[src/rtl/w21_rom_seq_pkg.sv]
// Shared types and sizing for the 21-bit weight-ROM column sequencers.
// Imported by every column sequencer and by the layer top.
package w21_rom_seq_pkg;

    localparam int W21_DEPTH  = 300;
    localparam int W21_ADDR_W = 9;
    localparam int W21_DATA_W = 21;

    typedef enum logic [1:0] {
        IDLE  = 2'd0,
        RUN   = 2'd1,
        DRAIN = 2'd2
    } state_e;

endpackage

[src/rtl/w21_beat_reg.sv]
// Single-entry output register for a weight stream: data/addr/last plus valid,
// held while the consumer stalls so a beat is never dropped or repeated.
module w21_beat_reg
    import w21_rom_seq_pkg::*;
#(
    parameter int ADDR_W = W21_ADDR_W,
    parameter int DATA_W = W21_DATA_W
) (
    input  logic              clk,
    input  logic              rst,
    input  logic              flush_i,
    input  logic              load_i,
    input  logic [DATA_W-1:0] data_i,
    input  logic [ADDR_W-1:0] addr_i,
    input  logic              last_i,
    input  logic              ready_i,
    output logic              free_o,
    output logic [DATA_W-1:0] data_o,
    output logic [ADDR_W-1:0] addr_o,
    output logic              last_o,
    output logic              valid_o
);

    logic [DATA_W-1:0] data_q;
    logic [ADDR_W-1:0] addr_q;
    logic              last_q;
    logic              valid_q;

    // Callers only load when free_o is high, so a stalled beat is never overwritten.
    always_ff @(posedge clk) begin
        if (rst) begin
            data_q  <= '0;
            addr_q  <= '0;
            last_q  <= 1'b0;
            valid_q <= 1'b0;
        end else if (flush_i) begin
            last_q  <= 1'b0;
            valid_q <= 1'b0;
        end else if (load_i) begin
            data_q  <= data_i;
            addr_q  <= addr_i;
            last_q  <= last_i;
            valid_q <= 1'b1;
        end else if (valid_q && ready_i) begin
            last_q  <= 1'b0;
            valid_q <= 1'b0;
        end
    end

    assign free_o  = !valid_q || ready_i;
    assign data_o  = data_q;
    assign addr_o  = addr_q;
    assign last_o  = last_q;
    assign valid_o = valid_q;

endmodule

[src/rtl/w21_rom_seq_ctrl.sv]
// Walks one weight-ROM column from address 0 to DEPTH-1 and streams each weight,
// tagged with its address, to the MAC over valid/ready with full backpressure.
module w21_rom_seq_ctrl
    import w21_rom_seq_pkg::*;
#(
    parameter int ADDR_W = W21_ADDR_W,
    parameter int DATA_W = W21_DATA_W,
    parameter int DEPTH  = W21_DEPTH
) (
    input  logic              clk,
    input  logic              rst,
    input  logic              start,
    input  logic              abort,
    output logic [ADDR_W-1:0] rom_adrs,
    input  logic [DATA_W-1:0] rom_data,
    output logic [DATA_W-1:0] w_data,
    output logic [ADDR_W-1:0] w_addr,
    output logic              w_valid,
    output logic              w_last,
    input  logic              w_ready,
    output logic              busy,
    output logic              done
);

    localparam logic [ADDR_W-1:0] LAST_ADDR = ADDR_W'(DEPTH - 1);

    state_e            state_q;
    logic [ADDR_W-1:0] cnt_q;
    logic              done_q;
    logic              slot_free;
    logic              load;
    logic              at_last;

    assign at_last = (cnt_q == LAST_ADDR);
    assign load    = (state_q == RUN) && slot_free;

    // The counter parks at LAST_ADDR in DRAIN, so rom_adrs never leaves 0..DEPTH-1.
    always_ff @(posedge clk) begin
        if (rst) begin
            state_q <= IDLE;
            cnt_q   <= '0;
            done_q  <= 1'b0;
        end else begin
            done_q <= 1'b0;
            if (abort) begin
                state_q <= IDLE;
                cnt_q   <= '0;
            end else begin
                case (state_q)
                    IDLE: begin
                        if (start) begin
                            state_q <= RUN;
                            cnt_q   <= '0;
                        end
                    end
                    RUN: begin
                        if (load) begin
                            if (at_last) begin
                                state_q <= DRAIN;
                            end else begin
                                cnt_q <= cnt_q + 1'b1;
                            end
                        end
                    end
                    DRAIN: begin
                        if (w_valid && w_ready) begin
                            state_q <= IDLE;
                            cnt_q   <= '0;
                            done_q  <= 1'b1;
                        end
                    end
                    default: begin
                        state_q <= IDLE;
                        cnt_q   <= '0;
                    end
                endcase
            end
        end
    end

    w21_beat_reg #(
        .ADDR_W (ADDR_W),
        .DATA_W (DATA_W)
    ) u_beat (
        .clk     (clk),
        .rst     (rst),
        .flush_i (abort),
        .load_i  (load),
        .data_i  (rom_data),
        .addr_i  (cnt_q),
        .last_i  (at_last),
        .ready_i (w_ready),
        .free_o  (slot_free),
        .data_o  (w_data),
        .addr_o  (w_addr),
        .last_o  (w_last),
        .valid_o (w_valid)
    );

    assign rom_adrs = cnt_q;
    assign busy     = (state_q != IDLE);
    assign done     = done_q;

endmodule

[config.mk]
export PLATFORM = ihp-sg13g2
export DESIGN_NAME = w21_rom_seq_ctrl
export DESIGN_NICKNAME = d
export VERILOG_FILES = /design/src/rtl/w21_rom_seq_pkg.sv /design/src/rtl/w21_beat_reg.sv /design/src/rtl/w21_rom_seq_ctrl.sv
export SDC_FILE = /design/constraint.sdc
export NUM_CORES = 1
export LEC_CHECK = 0
export ABC_AREA = 1
export BUFFER_PORTS_ARGS = -buffer_cell sg13g2_buf_2
export CAP_MARGIN = 15
export CORE_ASPECT_RATIO = 0.6
export CORE_MARGIN = 20
export CORE_UTILIZATION = 35
export DETAILED_ROUTE_END_ITERATION = 10
export PLACE_DENSITY_LB_ADDON = 0.25
export SKIP_LAST_GASP = 1
export SLEW_MARGIN = 0
export SYNTH_ARGS = -nofsm -noshare
export SYNTH_HDL_FRONTEND = slang
export SYNTH_HIERARCHICAL = 1
export SYNTH_SLANG_ARGS = --single-unit
[constraint.sdc]
create_clock -name clk -period 1.6 [get_ports clk]
set_input_delay 0.08 -clock clk [delete_from_list [all_inputs] [get_ports clk]]
set_output_delay 0.08 -clock clk [all_outputs]
set_load 0.01 [all_outputs]
==> results of run 1 <==
[power by group through the flow]
| stage | Combinational [mW] | Clock [mW] | Sequential [mW] |
|---|---|---|---|
| 3_5_place_dp | 0.178 | 0 | 1.56 |
| 2_1_floorplan | 0.112 | 0 | 1.56 |
| 5_1_grt | 0.201 | 0.767 | 1.54 |
| 6_report | 0.177 | 0.706 | 1.54 |
| 4_1_cts | 0.179 | 0.729 | 1.54 |
| 3_3_place_gp | 0.178 | 0 | 1.56 |
[metrics by stage]
step	std cells	setup slack (ns)	hold WS [ns]
after CTS	427	0.2441	0.08942
after global placement	414	0.3079	0.2862
after detailed placement	414	0.2535	0.2743
final	427	0.2583	0.1045
after floorplan	343	0.5781	0.1894
after global routing	427	0.1099	0.09399
[final cells by class]
type                            instances  share of cell area (%)
Clock buffer                            9                   3.858
Multi-Input combinational cell        198                   33.04
Sequential cell                        44                   39.17
Timing Repair Buffer                   80                   12.86
Clock inverter                          4                  0.3956
Inverter                               48                   4.880
Tie cell                               44                   5.803
[registers in the layout, summed over array words and instances, names as in the netlist]
register	count
u_beat/valid_o	1
u_beat/last_o	1
u_beat/data_o	21
done	1
u_beat/addr_o	9
rom_adrs	9
state_q	2
[worst max path at each step]
| stage | start | to | slack [ns] |
|---|---|---|---|
| after CTS | state_q[0] | u_beat/data_o[9] | 0.24 |
| after detailed placement | state_q[0] | u_beat/data_o[9] | 0.25 |
| after global routing | state_q[0] | u_beat/data_o[9] | 0.11 |
| after global placement | state_q[0] | u_beat/data_o[2] | 0.31 |
| final | state_q[0] | u_beat/data_o[9] | 0.26 |
| after floorplan | state_q[0] | u_beat/addr_o[0] | 0.58 |
[critical path: stages, from the launching register on]
cell and delay [ns]:
dfrbpq_1 0.20, inv_1 0.05, nor2_2 0.08, inv_1 0.07, nor2_1 0.17, inv_4 0.06
nor2_2 0.19, buf_1 0.25, nand2b_2 0.07, nor2b_1 0.08
[cells by family after synthesis]
kind of cell,count (synthesis)
simple gates,181
buf+inv,57
xor+xnor,3
compound gates,14
flops,44
other cells,2
[layer usage]
layer | global-route usage [%] | vias up | wire, um
Metal5 | 0 | - | 0
Metal4 | 0 | 0 | 13
Metal3 | 9.358 | 6 | 4144
Metal2 | 10.53 | 748 | 3854
Metal1 | - | 1128 | -
[placed cells by master, fill, tap and decap left out, drive strengths merged]
| cell | netlist | routed |
|---|---|---|
| xnor2 | 1 | 1 |
| nor2 | 19 | 19 |
| tiehi | 2 | 44 |
| nor4 | 1 | 1 |
| o21ai | 8 | 8 |
| and2 | 1 | 1 |
| a22oi | 1 | 1 |
| inv | 48 | 52 |
| nor2b | 35 | 35 |
| nor3 | 3 | 3 |
| nand2 | 85 | 85 |
| a21oi | 5 | 5 |
| xor2 | 2 | 2 |
| nand4 | 1 | 1 |
| dfrbpq | 44 | 44 |
| nand3 | 4 | 4 |
| buf | 9 | 89 |
| nand2b | 32 | 32 |
[Yosys cell counts (3+ instances only)]
master | n | area share [%]
nand2b_2 | 30 | 9.9
nor2_2 | 4 | 0.99
inv_1 | 46 | 5.7
nand2_2 | 3 | 0.74
o21ai_1 | 8 | 1.7
buf_2 | 3 | 0.62
nor3_1 | 3 | 0.62
nand2_1 | 82 | 14
buf_4 | 3 | 0.99
nor2_1 | 15 | 2.5
buf_8 | 3 | 1.6
nand3_1 | 4 | 0.83
a21oi_1 | 5 | 1.0
dfrbpq_1 | 44 | 49
nor2b_1 | 35 | 7.2
==> reports/metrics.yaml, run 1 <==
status: "completed"
wl_um: 8013
routedWlPerCell_um: 18.77
grt_max_degree: 9
die_w_um: 184.7
syn_inst: 301
dp_hpwl_um: 6495
synth_simple_gate_area_share_pct: 37.42
total_power_mw: 2.425
clkPwrFrac_pct: 29.1
fmax_ghz: 0.7453
reg2reg_to: "u_beat/data_o[9]"
worstSetupPathType: "flop to flop"
crit-reg2reg-launch: "state_q[0]"
worst_pin_slew_ns: 0.2251
fin_nets: 451
cap_viol_max_count: 0
gp_congestion: 0.5093
antenna_cells: 0
fill_cells: 768
muxShareOfSynthArea_pct: 0
ys_seq_area_share_pct: 49.01
die_h_um: 126.8
gr-total-overflow: 0
htree_levels: 3
power_frac_seq_pct: 63.6
cp_data_required_time_ns: 1.66
slew_headroom_pct: 91.02
cts_inserted_buffers: 9
rows: 22
drv_slew: 0
drc: 0
io_pins: 69
postRouteAntennaNets: 0
critPathLaunchType: "flop"
yosys.area_share.xor_xnor_pct: 0.9901
synth_comb_area_leader: "simple AND/OR/NAND/NOR gates"
finalSetupViolations: 0
synth_ff_type: "dfrbpq_1"
seqCellArea_um2: 2156
timing.final.crit_share_pct: 83.85
antenna_found_initial: 0
post-cts-setup-buffer-count: 0
clkSlewWorstSetupHoldPaths_ns: 0.03
period_minus_slack_ns: 1.342
initial_utilization_pct: 36.61
hold_viol_final: 0
n_tap_cell: 0
grt.total_usage_pct: 4.949
clock_sinks: 44
die-area_um2: 23430
cts_resized: 0
whs_endpoint: "done"
fin_area_um2: 5503
ff2ff_setup_slack_ns: 0.26
skew_ns: 0.003260
rsz0062_at_grt: "false"
drive_gt1_share_pct: 27.63
postPlaceCellArea_um2: 5269
drv_fanout: 0
cp_max_fo: 8
core-area_um2: 12020
worstHoldPathType: "primary input to flop"
clock_path_buffers: 2
vias: 1882
yosysWarnings: 4
pwr-share-comb_pct: 7.3
syn_area_um2: 4398
setup_tns_ns: 0
grt_pass1_vias: 2111
numPortBuffers: 68
synthToLayoutAreaGrowth_pct: 25.12
clk_latency_ns: 0.17
tritoncts: "done"
worstRegToRegCells: 9
routed_via_density: 4.407
fin_util_pct: 45.80
hold_path_startpoint: "w_ready"
power.density_nw_per_um2: 440.7
grt_pass1_wl_um: 12720
syn_area_per_cell_um2: 14.61
multi_input_area_um2: 1818
ir_worst_vdd_mv: 8.129
first_iter_violations: 44
ys_seq_elements: 44
worst_setup_path_end_kind: "flop"
synth-compound-area-share_pct: 2.928
first_pass_iters: 4
ys_types: 25
p_leak_nw: 428.0
root_buffer: "buf_8"
hold_buffers: 0
cp.arrival_ns: 1.40
intPower_mw: 2.037
swShare_pct: 15.98
hold_depth: 3
power.switching_mw: 0.3876
Note: power is estimated with default switching activity, not from simulation.
==> run 2: changes to the inputs <==
- ABC_AREA: 1 -> 0
- clock period: 1.6 -> 1.2 ns (I/O delays scaled with it)
==> run 2 against run 1 <==
Net effect:
- setup slack worse by 0.17 ns
- combinational power up 15%
- power up 17%
- global-route usage up 0.43 points
- area after synthesis down 8.3%
- critical path depth down 4
- final area up 2.3%
- worst hold slack worse by 0.084 ns
- synthesized cell count down 26%
- routed wire length up 5.6%
- sequential power up 31%
- register-to-register slack worse by 0.17 ns
- largest cell class unchanged
==> reports/metrics.yaml, run 2 <==
yosysMostFrequentCell: "dfrbpq_1"  # was nand2_1
gr-total-overflow: 0  # unchanged
first_pass_iters: 5  # was 4
dp_hpwl_um: 6676  # was 6495 um
root_buffer: "buf_4"  # was buf_8
n_tap_cell: 0  # unchanged
ys_seq_area_share_pct: 53.44  # was 49.01%
antenna_cells: 0  # unchanged
first_iter_violations: 44  # unchanged
clkSlewWorstSetupHoldPaths_ns: 0.05  # was 0.03 ns
wl_um: 8460  # was 8013 um
die-area_um2: 21990  # was 23,430 um2
rsz0062_at_grt: "false"  # unchanged
routed_via_density: 4.877  # was 4.407
clock_sinks: 44  # unchanged
setup_tns_ns: 0  # unchanged
timing.final.crit_share_pct: 92.96  # was 83.85%
synthToLayoutAreaGrowth_pct: 39.63  # was 25.12%
worst_setup_path_end_kind: "flop"  # unchanged
rows: 21  # was 22
synth.top_cell.area_share_pct: 53.44  # was 49.01%
antenna_found_initial: 0  # unchanged
postPlaceCellArea_um2: 5097  # was 5269 um2
drc: 0  # unchanged
power.density_nw_per_um2: 503.9  # was 440.7 nW/um2
place_ws_ns: 0.08504  # was 0.2535 ns
yosysTopAreaCell: "dfrbpq_1"  # unchanged
die_h_um: 123.2  # was 126.8 um
synth_ff_type: "dfrbpq_1"  # unchanged
worstHoldPathType: "primary input to flop"  # unchanged
finalSetupViolations: 0  # unchanged
tritoncts: "done"  # unchanged
layout_commonest_cell: "buf_2"  # was nand2_1
drv_slew: 0  # unchanged
numPortBuffers: 68  # unchanged
ir_worst_vdd_mv: 4.945  # was 8.129 mV
fin_util_pct: 51.32  # was 45.80%
yosys-top-cells-area: "dfrbpq_1 (53%), a21oi_2 (11%), nand2_2 (8.1%), nand2_1 (6.7%), buf_8 (2.3%)"  # was dfrbpq_1 (49%), nand2_1 (14%), nand2b_2 (9.9%), nor2b_1 (7.2%), inv_1 (5.7%)
yosysWarnings: 4  # unchanged
grt.total_usage_pct: 5.382  # was 4.949%
syn_area_per_cell_um2: 18.01  # was 14.61 um2
fmax_ghz: 0.8964  # was 0.7453 GHz
initial_utilization_pct: 36.76  # was 36.61%
ys_seq_elements: 44  # unchanged
critPathLaunchType: "flop"  # unchanged
top_layer: "Metal4"  # unchanged
fin_area_um2: 5632  # was 5503 um2
wl_metal4_um: 65  # was 13 um
grt_pass1_vias: 2132  # was 2,111
io_pins: 69  # unchanged
ys_types: 27  # was 25
skew_ns: 0.003414  # was 0.003260 ns
post-cts-setup-buffer-count: 0  # unchanged
wl_metal3_um: 4086  # was 4144 um
largest_reg_flops: 21  # unchanged
gp_congestion: 0.5093  # unchanged
cp_max_fo: 3  # was 8
cp_data_required_time_ns: 1.33  # was 1.66 ns
cap_viol_max_count: 0  # unchanged
hold_viol_final: 0  # unchanged
status: "completed"  # unchanged
syn_inst: 224  # was 301
clock_path_buffers: 2  # unchanged
vias: 1907  # was 1,882
fin_ws_ns: 0.08449  # was 0.2583 ns
core-area_um2: 10970  # was 12,020 um2
p_leak_nw: 363.6  # was 428.0 nW
worst_pin_slew_ns: 0.2505  # was 0.2251 ns
fill_cells: 643  # was 768
routedWlPerCell_um: 21.64  # was 18.77 um
cts_inserted_buffers: 9  # unchanged
synthTopCellsByCount: "dfrbpq_1 (44), nand2_1 (37), a21oi_2 (30), nand2_2 (30), nor2_1 (13)"  # was nand2_1 (82), inv_1 (46), dfrbpq_1 (44)
postRouteAntennaNets: 0  # unchanged
syn_area_um2: 4033  # was 4398 um2
cp.arrival_ns: 1.24  # was 1.40 ns
most-common-layout-cells: "buf_2 (71), dfrbpq_1 (44), tiehi (44)"  # was nand2_1 (82), buf_2 (70), inv_1 (50)
die_w_um: 178.6  # was 184.7 um
worstSetupPathType: "flop to flop"  # unchanged
htree_levels: 3  # unchanged
period_minus_slack_ns: 1.116  # was 1.342 ns
grt_pass1_wl_um: 13310  # was 12,720 um
metal2_length_um: 4308  # was 3854 um
clk_latency_ns: 0.24  # was 0.17 ns
grt_max_degree: 9  # unchanged
slew_headroom_pct: 90.01  # was 91.02%
fin_nets: 415  # was 451
drive_gt1_share_pct: 37.60  # was 27.63%
drv_fanout: 0  # unchanged
-- run 2: cell types whose count changed after synthesis, moves of 7 or more --
cell / change
nand2_1: -45
nor2b_1: -29
nand2b_2: -30
nand2_2: +27
inv_1: -42
o21ai_1: -7
a21oi_2: +30
-- run 2: layout make-up --
| type | instances | area [um2] | area share, % |
|---|---|---|---|
| sequential | 44 | 2156 | 38.27 |
| tie | 44 | 319.3 | 5.670 |
| timing repair buffer | 122 | 1279 | 22.71 |
| multi-input combinational | 164 | 1704 | 30.25 |
| inverter | 4 | 21.77 | 0.3866 |
| clock buffer | 9 | 130.6 | 2.320 |
| clock inverter | 4 | 21.77 | 0.3866 |
-- run 2: stage by stage --
stage	hold slack (ns)	instances	power [mW]
6_report	0.02033	391	2.838
3_5_place_dp	0.2302	355	2.190
2_1_floorplan	0.1592	266	2.119
4_1_cts	0.01010	390	2.860
5_1_grt	0.01719	391	2.936
3_3_place_gp	0.2269	355	2.190
-- run 2: cells by family after synthesis --
logic type / Yosys count / synth area share [%]
xor+xnor: 4 / 1.440
flops: 44 / 53.44
compound gates: 44 / 14.44
other cells: 2 / 0.3599
buf+inv: 14 / 4.094
simple gates: 116 / 26.23
-- run 2: routing by layer --
metal	vias to the layer above	global-route usage, %
Metal5	-	0
Metal4	0	0
Metal3	10	9.411
Metal2	831	12.39
Metal1	1066	-
-- run 2: final timing paths --
kind | end | depth (start not counted) | startpoint | slack, ns
max | rom_adrs[8] | 5 | rom_adrs[3] | 0.08
min | done | 3 | w_ready | 0.02
max reg2reg | rom_adrs[8] | 5 | rom_adrs[3] | 0.08
min reg2reg | u_beat/addr_o[5] | 2 | u_beat/addr_o[5] | 0.31
-- run 2: power by group --
group / internal, mW / total, mW / switching (mW)
sequential: 2.00 / 2.01 / 0.00601
combinational: 0.105 / 0.203 / 0.0979
clock: 0.286 / 0.628 / 0.342
total: 2.39 / 2.84 / 0.446
-- run 2: critical path: stages (launching register included) --
cell and delay, ns:
dfrbpq_1 0.19, and4_1 0.20, nand4_1 0.20, nor4_1 0.22
xnor2_1 0.15, nor2_1 0.05
-- run 2: timing repair --
item / in CTS / in global routing
gates resized for setup: 0 / 3
hold buffers: 22 / 1
endpoints found under the setup margin: 0 / 11
hold endpoints to repair: 21 / 1
==> run 3: changes to the inputs <==
==> constraint.sdc (replaced) <==
create_clock -name clk -period 1.2 [get_ports clk]
set_input_delay 0.12 -clock clk [delete_from_list [all_inputs] [get_ports clk]]
set_output_delay 0.12 -clock clk [all_outputs]
set_load 0.01 [all_outputs]
==> run 3 against run 2 <==
Net effect:
- sequential power about the same
- sequential cell count unchanged
- register-to-register slack worse by 0.02 ns
- global-route usage down 0.24 points
- combinational power down 22%
==> reports/metrics.yaml, run 3 (same netlist as run 2, synthesis figures left out) <==
hold_viol_final: 0  # unchanged
critPathLaunchType: "flop"  # unchanged
root_buffer: "buf_4"  # unchanged
cp.arrival_ns: 1.24  # about the same
timing.final.crit_share_pct: 94.59  # was 92.96%
die-area_um2: 21990  # unchanged
clkSlewWorstSetupHoldPaths_ns: 0.05  # about the same
use_metal3_pct: 9.299  # was 9.411%
die_h_um: 123.2  # unchanged
finalNonFillerCells: 368  # was 391
wl_um: 8126  # was 8460 um
drive_gt1_share_pct: 40.49  # was 37.60%
worstHoldPathType: "primary input to flop"  # unchanged
vias: 1784  # was 1,907
drc: 0  # unchanged
antenna_cells: 0  # unchanged
worstRegToRegCells: 7  # was 5
grt_max_degree: 9  # unchanged
clk_latency_ns: 0.23  # was 0.24 ns
worst_setup_path_end_kind: "flop"  # unchanged
total_power_mw: 2.791  # was 2.838 mW
worst_pin_slew_ns: 0.2643  # was 0.2505 ns
metal2_usage_pct: 11.43  # was 12.39%
grt_pass1_vias: 1973  # was 2,132
skew_ns: 0.004934  # was 0.003414 ns
cp_data_required_time_ns: 1.30  # was 1.33 ns
status: "completed"  # unchanged
routed_via_density: 4.848  # was 4.877
crit-reg2reg-launch: "state_q[0]"  # was rom_adrs[3]
pwr-share-comb_pct: 5.7  # was 7.1%
gp_congestion: 0.5091  # was 0.5093
most-common-layout-cells: "buf_2 (73), dfrbpq_1 (44), tiehi (44)"  # was buf_2 (71), dfrbpq_1 (44), tiehi (44)
clock_path_buffers: 2  # unchanged
slew_headroom_pct: 89.46  # was 90.01%
initial_utilization_pct: 36.76  # unchanged
fin_util_pct: 47.90  # was 51.32%
power.density_nw_per_um2: 531.1  # was 503.9 nW/um2
largest_reg_flops: 21  # unchanged
fmax_ghz: 0.8810  # was 0.8964 GHz
dp_hpwl_um: 6597  # was 6676 um
layout_commonest_cell: "buf_2"  # unchanged
place_inst: 354  # was 355
clkPwrFrac_pct: 22.4  # was 22.1%
power.switching_mw: 0.4388  # was 0.4457 mW
swShare_pct: 15.72  # was 15.71%
setup_tns_ns: 0  # unchanged
first_iter_violations: 42  # was 44
core-area_um2: 10970  # unchanged
synthToLayoutAreaGrowth_pct: 30.32  # was 39.63%
rows: 21  # unchanged
hold_buffers: 0  # was 22
intPower_mw: 2.352  # was 2.392 mW
finalSetupViolations: 0  # unchanged
gr-max-usage-layer: "Metal2"  # unchanged
routedWlPerCell_um: 22.08  # was 21.64 um
worstSetupPathType: "flop to flop"  # unchanged
period_minus_slack_ns: 1.135  # was 1.116 ns
cap_viol_max_count: 0  # unchanged
fill_cells: 689  # was 643
use_metal4_pct: 0  # unchanged
postRouteAntennaNets: 0  # unchanged
critPathLaunch: "state_q[0]"  # was rom_adrs[3]
tritoncts: "done"  # unchanged
gr-total-overflow: 0  # unchanged
ff2ff_setup_slack_ns: 0.06  # was 0.08 ns
n_tap_cell: 0  # unchanged
cts_inserted_buffers: 9  # unchanged
p_leak_nw: 373.9  # was 363.6 nW
htree_levels: 3  # unchanged
ir_worst_vdd_mv: 3.703  # was 4.945 mV
drv_slew: 0  # unchanged
cp_max_fo: 8  # was 3
holdWs_ns: 0.04984  # was 0.02033 ns
reg2reg_to: "u_beat/addr_o[4]"  # was rom_adrs[8]
numPortBuffers: 68  # unchanged
worstSetupEndpoint: "u_beat/addr_o[4]"  # was rom_adrs[8]
fin_nets: 392  # was 415
clock_sinks: 44  # unchanged
grt_pass1_wl_um: 12450  # was 13,310 um
grt.total_usage_pct: 5.139  # was 5.382%
antenna_found_initial: 0  # unchanged
drv_fanout: 0  # unchanged
power_frac_seq_pct: 71.9  # was 70.7%
die_w_um: 178.6  # unchanged
first_pass_iters: 4  # was 5
io_pins: 69  # unchanged
==> run 3: critical path, stage by stage (launching register included) <==
cell and delay (ns):
dfrbpq_1 0.21, nor2b_2 0.12, and2_2 0.14, nor2b_2 0.15, buf_8 0.11, buf_1 0.14
nand2_2 0.07, a21oi_2 0.05
==> run 3: worst min-delay path by stage <==
stage                      start           endpoint  slack [ns]  cells past startpoint
CTS                  rom_data[0]   u_beat/data_o[0]        0.03                      3
finish               rom_data[0]   u_beat/data_o[0]        0.05                      3
global route         rom_data[0]   u_beat/data_o[0]        0.03                      3
floorplan            rom_data[0]   u_beat/data_o[0]        0.22                      2
detailed placement  rom_data[13]  u_beat/data_o[13]        0.29                      3
global placement    rom_data[13]  u_beat/data_o[13]        0.29                      3
==> run 3: area by class of cell <==
cell class	count	area, um2	share of cell area [%]
Sequential cell	44	2156	41.01
Multi-Input combinational cell	164	1707	32.48
Timing Repair Buffer	99	899.9	17.12
Tie cell	44	319.3	6.075
Clock buffer	9	130.6	2.485
Clock inverter	4	21.77	0.4142
Inverter	4	21.77	0.4142
==> run 3: per-stage QoR <==
stage	cell area, um2	setup slack [ns]
global placement	5075	0.05480
finish	5256	0.06490
floorplan	4338	0.1306
global route	5256	-0.002604
CTS	5229	0.01083
detailed placement	5075	0.02001
==> run 3: power by group through the flow <==
stage          Clock [mW]  Sequential [mW]  Combinational, mW
2_1_floorplan           0             2.04             0.0804
3_3_place_gp            0             2.03              0.154
3_5_place_dp            0             2.03              0.154
4_1_cts             0.653             2.01              0.155
5_1_grt             0.703             2.01              0.177
6_report            0.626             2.01              0.158
==> run 3: timing repair <==
item	in CTS	in global routing
endpoints found under the setup margin	1	26
setup buffers	0	1
pin swaps	0	1
gates resized for setup	1	5
==> run 3: metal layers <==
metal	vias up	routed length (um)
Metal3	4	4043
Metal4	0	22
Metal1	1016	-
Metal5	-	0
Metal2	764	4060
